--- src/rtl/piso.sv ---
// Parallel-in, serial-out shift register: captures a WIDTH-bit word, emits it MSB-first on q.
// Latency: d[WIDTH-1] on q right after the load edge; d[WIDTH-1-k] after the k-th shift edge.
// Backpressure: none. Every edge either loads or shifts, so the consumer must take one bit per clock.
//
// Ports:
//   d       parallel word, sampled on an edge with sl = 0
//   clk     rising-edge clock
//   sl      shift/load control: 0 = load d, 1 = shift
//   q       serial data out, always shreg[WIDTH-1]
//   rst_n   asynchronous active-low reset (clears word and bit count)
//   q_valid high while q carries a not-yet-sent data bit
module piso #(
    parameter int   WIDTH = 4,
    parameter logic FILL  = 1'b0
) (
    input  logic [WIDTH-1:0] d,
    input  logic             clk,
    input  logic             sl,
    output logic             q,
    input  logic             rst_n,
    output logic             q_valid
);

    localparam int             CW       = $clog2(WIDTH + 1);
    localparam logic [CW-1:0]  CNT_FULL = CW'(WIDTH);
    localparam logic [CW-1:0]  CNT_ONE  = CW'(1);

    logic [WIDTH-1:0] shreg;
    // Data bits still to be presented on q, including the one currently there.
    logic [CW-1:0]    cnt;

    always_ff @(posedge clk or negedge rst_n) begin
        if (!rst_n) begin
            shreg <= '0;
            cnt   <= '0;
        end else if (!sl) begin
            // A load always wins, discarding whatever was still in flight.
            shreg <= d;
            cnt   <= CNT_FULL;
        end else begin
            shreg <= {shreg[WIDTH-2:0], FILL};
            // Saturate so over-shifting keeps q_valid low while fill streams out.
            if (cnt != '0) begin
                cnt <= cnt - CNT_ONE;
            end
        end
    end

    // Outputs come straight from registers; no path from d or sl.
    assign q       = shreg[WIDTH-1];
    assign q_valid = (cnt != '0);

endmodule

--- config.mk ---
export PLATFORM = ihp-sg13g2
export DESIGN_NAME = piso
export DESIGN_NICKNAME = d
export VERILOG_FILES = /design/src/rtl/piso.sv
export SDC_FILE = /design/constraint.sdc
export NUM_CORES = 1
export LEC_CHECK = 0
export BUFFER_PORTS_ARGS = -buffer_cell sg13g2_buf_4
export CORE_AREA = 20 20 83 86
export CTS_BUF_LIST = sg13g2_buf_8
export DETAILED_ROUTE_END_ITERATION = 6
export DIE_AREA = 0 0 103 106
export SYNTH_ARGS = -nofsm -noshare
export SYNTH_HDL_FRONTEND = slang
export SYNTH_SLANG_ARGS = --single-unit
--- constraint.sdc ---
create_clock -name clk -period 0.8 [get_ports clk]
set_input_delay 0.16 -clock clk [delete_from_list [all_inputs] [get_ports clk]]
set_output_delay 0.16 -clock clk [all_outputs]
set_load 0.01 [all_outputs]
==> run summary, run 1 <==
The mapped netlist covers 484 sq um. Summing all placed instances gives a cell area of 601 sq um. Subtracting the final worst setup slack from the clock period gives 756 ps. The starting utilization of the core area is 0.128. In this run, distinct cell masters in the synthesized netlist total 11.

Counting flops and latches in the post-synthesis netlist gives 7. The Metal2 capacity usage during global routing was 0.0290. The total count of max-transition violations in the final report came out at 0.

Power spread over the standard cell area amounts to 1420 nW/um^2. Data on the critical path is required at its endpoint by 640 ps. Biggest area consumer among synthesized cells: sg13g2_dfrbpq_1. Once layout is done, the placed cells without fillers occupy 693 sq um. The run gives 195 nW as the leakage power.

At the worst endpoint, the arrival time is 600 ps. Along the worst path, the maximum fanout reaches 3. Along the worst hold path, the cell count comes to 2. After routing, the total negative slack on setup checks comes to 0 ps. The die is 103 um wide. For this design, the CTS-stage hold fixing added 0 buffers.

The global routing stage identified its most utilized layer as Metal2. The cell count of the worst reg-to-reg path works out to 4. The library cell used most frequently in the layout, excluding fill and tap cells, is sg13g2_buf_4. The portion of the clock cycle consumed by the worst path in the final layout works out to 0.945.

The total track usage is 0.0132. For the number of buffers created by CTS, the log shows 3. Clock latency on the worst-skew pair, taken at its later pin, is 120 ps. The area growth from synthesis to layout is 43.1%. The Metal4 global-route usage came out at 0. The number of max-fanout violations in the final report was 0. Class of the worst hold path: input pin to flop.

The number of violations reported at the end of detailed-routing iteration 0 came out at 15. The top-level I/O count is 9, and the total die area is 10900 sq um. Across the run, the number of max-cap violations was 0.

The setup check on the worst reg-to-reg path leaves a slack of 130 ps. The number of hold-slack violations in the final timing report came out at 0. The worst hold path begins at d[0]. The wire length of the first global-routing pass is 1310 um, and the count of endpoints failing setup in the final report is 0. For this block, the routed nets add up to 832 um of wire. For the largest net degree at the start of global routing, the log shows 8. The cell count after synthesis came out at 20. For the pin with the worst max-slew slack, the measured transition is 74.5 ps. For this run, the detailed router's first-pass iteration total came to 2. Summed over all layers, the global routing overflow is 0. The worst setup path is launched from a flop. In the final design database the tool counted 42 nets. Setup repair after global routing left no endpoint under its margin. The post-CTS clock slew at the launch and capture registers of the worst setup and hold paths was 20 ps.

The worst-case IR drop observed on VDD is 3.53 mV. The share of synthesized area occupied by flip-flops and latches is 0.708. Between clock sinks in the finished design, the worst skew comes to 0.354 ps.

For the number of buffers on the longest clock path, the log shows 2. The height of the die was 106 um. Via count of the first global-routing pass: 197. The global placement routability congestion was 0.512; the number of sinks on the clock net was 7.

TritonCTS built the clock tree. The tools report the CTS H-tree depth as 1. After detailed routing, the average wire length per cell comes to 24.5 um. The count of warnings emitted by yosys is 1. Sorting the synthesized cells by area gives the leading types as sg13g2_dfrbpq_1, sg13g2_mux2_1, sg13g2_or2_1, sg13g2_a21o_1, sg13g2_nand3_1. Endpoint of the worst register-to-register path: cnt[2]. The flow inserted 0 tap cells. The number of nets handed over by synthesis was 27. Each instance of the synthesized netlist takes up on average 24.2 sq um.

After detailed routing, the number of remaining DRC violations is 0. The startpoint identified for the worst register-to-register timing path is cnt[1]. The flow ran to the end, and the final reports show no timing, DRC or antenna violations.

In the layout the commonest cells are sg13g2_buf_4, sg13g2_dfrbpq_1, sg13g2_mux2_1, sg13g2_buf_8. For this block, the via count after detailed routing is 173. The worst setup path is of the flop to output port kind.

The run gives 0.970 as the worst max-slew margin expressed relative to the limit. Kind of capture point of the worst setup path: an output port. The number of core rows was 16. The top-area cell type share of the netlist area is 0.708, and the final antenna diode count is 0.

The Metal3 capacity usage during global routing came out at 0.0244. In this run the clock root is driven by a sg13g2_buf_8. The floorplan step defined a core boundary enclosing 3770 sq um.

The hold path endpoint was shreg[0]. The count of nets left with antenna violations once routing finished came out at 0. The maximum operating frequency was 1320 MHz. The share of final-layout standard cells stronger than drive strength 1 was 0.353; the number of antenna violations at the first check in global routing was 0. Using the TritonRoute via totals, the vias-per-cell ratio works out to 5.09.

In this run the tool buffered the top-level ports with 8 buffer cells.
## through the flow
| stage | power, mW | instances | util | hold WS, ps | worst slack, ps |
|---|---|---|---|---|---|
| after floorplan | 0.556 | 20 | - | 213 | 234 |
| after global placement | 0.597 | 28 | 0.159 | 257 | 157 |
| after detailed placement | 0.602 | 28 | 0.159 | 271 | 134 |
| after CTS | 0.989 | 33 | 0.181 | 187 | 25.6 |
| after global routing | 1.02 | 34 | 0.184 | 199 | 7.84 |
| final | 0.984 | 34 | 0.184 | 192 | 43.7 |
## worst max path at each step
stage / from / end / slack, ps / cells past startpoint
5_1_grt: cnt[0] / q_valid / 8 / 3
4_1_cts: cnt[0] / q_valid / 30 / 3
3_3_place_gp: cnt[1] / q_valid / 160 / 3
6_report: cnt[1] / q_valid / 40 / 3
3_5_place_dp: cnt[1] / q_valid / 130 / 3
2_1_floorplan: cnt[1] / q_valid / 230 / 2
## state kept, by name (all words and copies together), names as in the netlist
| name | flops |
|---|---|
| cnt | 3 |
| shreg | 4 |
## timing repair
action | 4_1_cts | 5_1_grt
endpoints found under the setup margin | 1 | 1
cloned | 0 | 0
resized for setup | 0 | 1
pin swaps | 1 | 1
endpoints found under the hold margin | 0 | 0
setup buffers | 1 | 1
## cell families (layout without fill, tap and decap cells)
kind of cell,Yosys count,count (layout),synth area share
AO/OA/AOI/OAI,2,2,0.0449
flip-flops,7,7,0.708
multiplexers,3,3,0.112
AND/OR/NAND/NOR,7,7,0.124
buffers and inverters,1,15,0.0112
## power breakdown
part           switching (mW)  internal, mW
logic                  0.0290        0.0523
clock network          0.0988         0.279
registers              0.0124         0.513
total                   0.140         0.844
## layer usage
layer	wire, um	vias to the layer above
Metal3	394	0
Metal5	0	-
Metal1	-	102
Metal4	0	0
Metal2	437	71
## worst max-delay path: stages (launching register included)
cell and delay [ps]:
sg13g2_dfrbpq_2 180, sg13g2_or2_1 110, sg13g2_or2_1 100, sg13g2_buf_4 80
## synthesized netlist by cell type
cell and n:
sg13g2_a21o_1 1, sg13g2_dfrbpq_1 7, sg13g2_inv_1 1, sg13g2_mux2_1 3, sg13g2_nand2_1 1, sg13g2_nand3_1 1, sg13g2_nor2_1 1, sg13g2_nor2b_1 1
sg13g2_nor3_1 1, sg13g2_o21ai_1 1, sg13g2_or2_1 2
## cell type report
class | count | area (sq um)
clock buffer | 3 | 70.8
sequential | 7 | 345
multi-input combinational | 12 | 136
inverter | 1 | 5.44
fill | 283 | 3080
clock inverter | 1 | 5.44
timing repair buffer | 10 | 131
Note: power is estimated with default switching activity, not from simulation.
==> run 2: changes to the inputs <==
--- a/config.mk
+++ b/config.mk
@@ -6,10 +6,10 @@
 export NUM_CORES = 1
 export LEC_CHECK = 0
 export BUFFER_PORTS_ARGS = -buffer_cell sg13g2_buf_4
-export CORE_AREA = 20 20 83 86
+export CORE_AREA = 24 24 87 90
 export CTS_BUF_LIST = sg13g2_buf_8
 export DETAILED_ROUTE_END_ITERATION = 6
-export DIE_AREA = 0 0 103 106
+export DIE_AREA = 0 0 111 114
 export SYNTH_ARGS = -nofsm -noshare
 export SYNTH_HDL_FRONTEND = slang
 export SYNTH_SLANG_ARGS = --single-unit
==> run summary, run 2 (synthesized netlist as in run 1, its figures left out) <==
The critical path is of the flop to output port type. The tools report the aggregate negative setup slack as 0 ps (unchanged). Number of core rows: 16 (unchanged).

The final clock skew was 0.324 ps (-0.0301 ps); the width of the die was 111 um (+7.8%). The library cell used most frequently in the layout, excluding fill and tap cells, is sg13g2_buf_4. The startpoint of the worst-slack reg-to-reg timing path is cnt[1]. The routed length on Metal2 was 488 um (+12%). The starting utilization of the core area was 0.127 (-0.000980); the core area was 3800 sq um (+0.77%). The class of the worst hold path is input pin to flop.

The run gives 0 (unchanged) as the count of endpoints failing setup in the final report. The number of violations reported at the end of detailed-routing iteration 0 came out at 16 (+1). The core occupancy in the finished layout is 0.182 (-0.00140). Number of sinks on the clock net: 7 (unchanged). The tools report the filler cell count in the final layout as 284 (+0.35%). The number of buffers created by CTS was 3 (unchanged).

The ratio of routed vias to standard cells is 5.24 (+2.9%). The timing startpoint of the critical path was cnt[1]. The number of nets still failing antenna checks after routing is 0 (unchanged).

The power density over the cells came out at 1420 nW/um^2 (+0.18%). The flip-flop count of the largest register after layout is 4 (unchanged). The tools report the number of design rule violations left after detail routing as 0 (unchanged). The final antenna diode count was 0 (unchanged). The area taken by flip-flops and latches was 345 sq um (unchanged); the overall routed net length was 924 um (+11%). The largest registers in the layout are shreg: 4 flops, cnt: 3 flops. The tools report the largest net degree at the start of global routing as 8 (unchanged). The top-level I/O count is 9 (unchanged). The number of buffers on the longest clock path is 2 (unchanged), and the final critical path time including I/O delays and setup is 768 ps (+11.6 ps).

The maximum vdd drop is 2.64 mV (-25%), and the critical-path maximum fanout is 3 (unchanged). Leakage power: 197 nW (+0.81%). The flow ran to the end, and the final reports show no timing, DRC or antenna violations. Average detailed-routed wire length per instance: 27.2 um (+11%).

The endpoint arrival time on the critical path was 610 ps (about the same). Kind of capture point of the worst setup path: an output port. The hold-fix buffer count after cts was 0 (unchanged); the number of antenna violations at the first check in global routing was 0 (unchanged).

Uppermost layer routed: Metal3. The tools report the final HPWL from detailed placement as 730 um. The run gives 195 ps (+2.65 ps) as the hold slack. Portion of the clock cycle consumed by the worst path in the final layout: 0.960 (+0.0145). The maximum operating frequency is 1300 MHz (-1.5%), and the total track usage is 0.0121 (-0.00112). The share of final-layout standard cells stronger than drive strength 1 was 0.353 (unchanged).

The number of max-capacitance violations reported was 0 (unchanged); the worst endpoint required time was 640 ps (about the same). The post-CTS clock slew at the launch and capture registers of the worst setup and hold paths came out at 20 ps (about the same). The logs give 0.965 (-0.00506) for the worst max-slew margin expressed relative to the limit and 0 (unchanged) for the total grt overflow. The run gives 0 (unchanged) as the number of hold-slack violations in the final timing report.

The tools report the post-layout net count as 42 (unchanged). The via count of the first global-routing pass is 214 (+8.6%). The height of the die came out at 114 um (+7.5%).

The area occupied by multi-input gates was 136 sq um (unchanged). The actual slew at the worst max-slew pin came out at 87.2 ps (+12.7 ps). The worst setup path is launched from a flop. Count of buffers inserted at the top-level ports: 8 (unchanged). The startpoint of the tightest hold check path is d[0]. The number of vias after detailed routing came out at 178 (+2.9%). The count of inserted tapcells is 0 (unchanged). TritonCTS built the clock tree. The relative area change from synthesis to final layout is 43.1% (unchanged). Global placement routability congestion: 0.509 (-0.51%).

The logs give 0 (unchanged) for the number of max-fanout violations in the final report and 0.986 mW (+0.18%) for the power after layout. The wire length of the first global-routing pass is 1480 um (+13%). The run gives 0 um (unchanged) as the routed wire length on Metal4.

Number of iterations in the first detailed-routing pass: 4 (+2). The total die area came out at 12700 sq um (+16%). Leaving out fill and tap cells, the most frequent cells in the layout are sg13g2_buf_4, sg13g2_dfrbpq_1, sg13g2_mux2_1, sg13g2_buf_8. The CTS H-tree depth is 1 (unchanged). Setup repair after global routing could not meet its margin everywhere. The total count of max-transition violations in the final report was 0 (unchanged).

Amount of wire on Metal3 after detailed routing: 435 um (+10%). Ranked by flip-flop count, first place goes to shreg. The clock latency reported for the late side of the worst-skew pair is 120 ps (about the same).

The clock tree root driver cell was sg13g2_buf_8.
[run 2: per-layer routing]
| layer | vias to the layer above | track usage |
|---|---|---|
| Metal3 | 0 | 0.0224 |
| Metal2 | 78 | 0.0262 |
| Metal4 | 0 | 0 |
| Metal5 | - | 0 |
| Metal1 | 100 | - |
[run 2: critical path, cell delays in order (launching register included)]
cell and delay (ps):
sg13g2_dfrbpq_2 180, sg13g2_or2_1 120, sg13g2_or2_1 110, sg13g2_buf_4 80
[run 2: cell type report]
| class | count | share of cell area |
|---|---|---|
| sequential | 7 | 0.497 |
| multi-input combinational | 12 | 0.196 |
| timing repair buffer | 10 | 0.188 |
| clock buffer | 3 | 0.102 |
| clock inverter | 1 | 0.00785 |
| inverter | 1 | 0.00785 |
[run 2: worst paths after layout]
check / end / slack, ps / depth (start not counted)
worst max-delay path: q_valid / 30 / 3
worst min-delay path: shreg[0] / 190 / 2
worst max register to register: cnt[2] / 130 / 4
worst min register to register: cnt[0] / 270 / 1
max in group asynchronous: shreg[3] / 530 / 1
min in group asynchronous: shreg[0] / 250 / 1
[run 2: stage by stage]
stage                     cells  cell area (sq um)  worst slack (ps)
after floorplan              20                484               234
after global placement       28                601               162
after detailed placement     28                601               127
after CTS                    33                684              22.6
after global routing         34                693             -1.34
final                        34                693              32.1
[run 2: timing repair]
| action | CTS | global route |
|---|---|---|
| endpoints found under the hold margin | 0 | 0 |
| gates resized for setup | 0 | 1 |
| setup buffers | 1 | 1 |
| setup endpoints to repair | 1 | 1 |
| pin swaps | 1 | 1 |
[run 2: power by group]
group          internal (mW)  switching [mW]  total [mW]
Sequential             0.513          0.0120       0.525
Combinational         0.0524          0.0310      0.0834
Clock                  0.279          0.0990       0.378
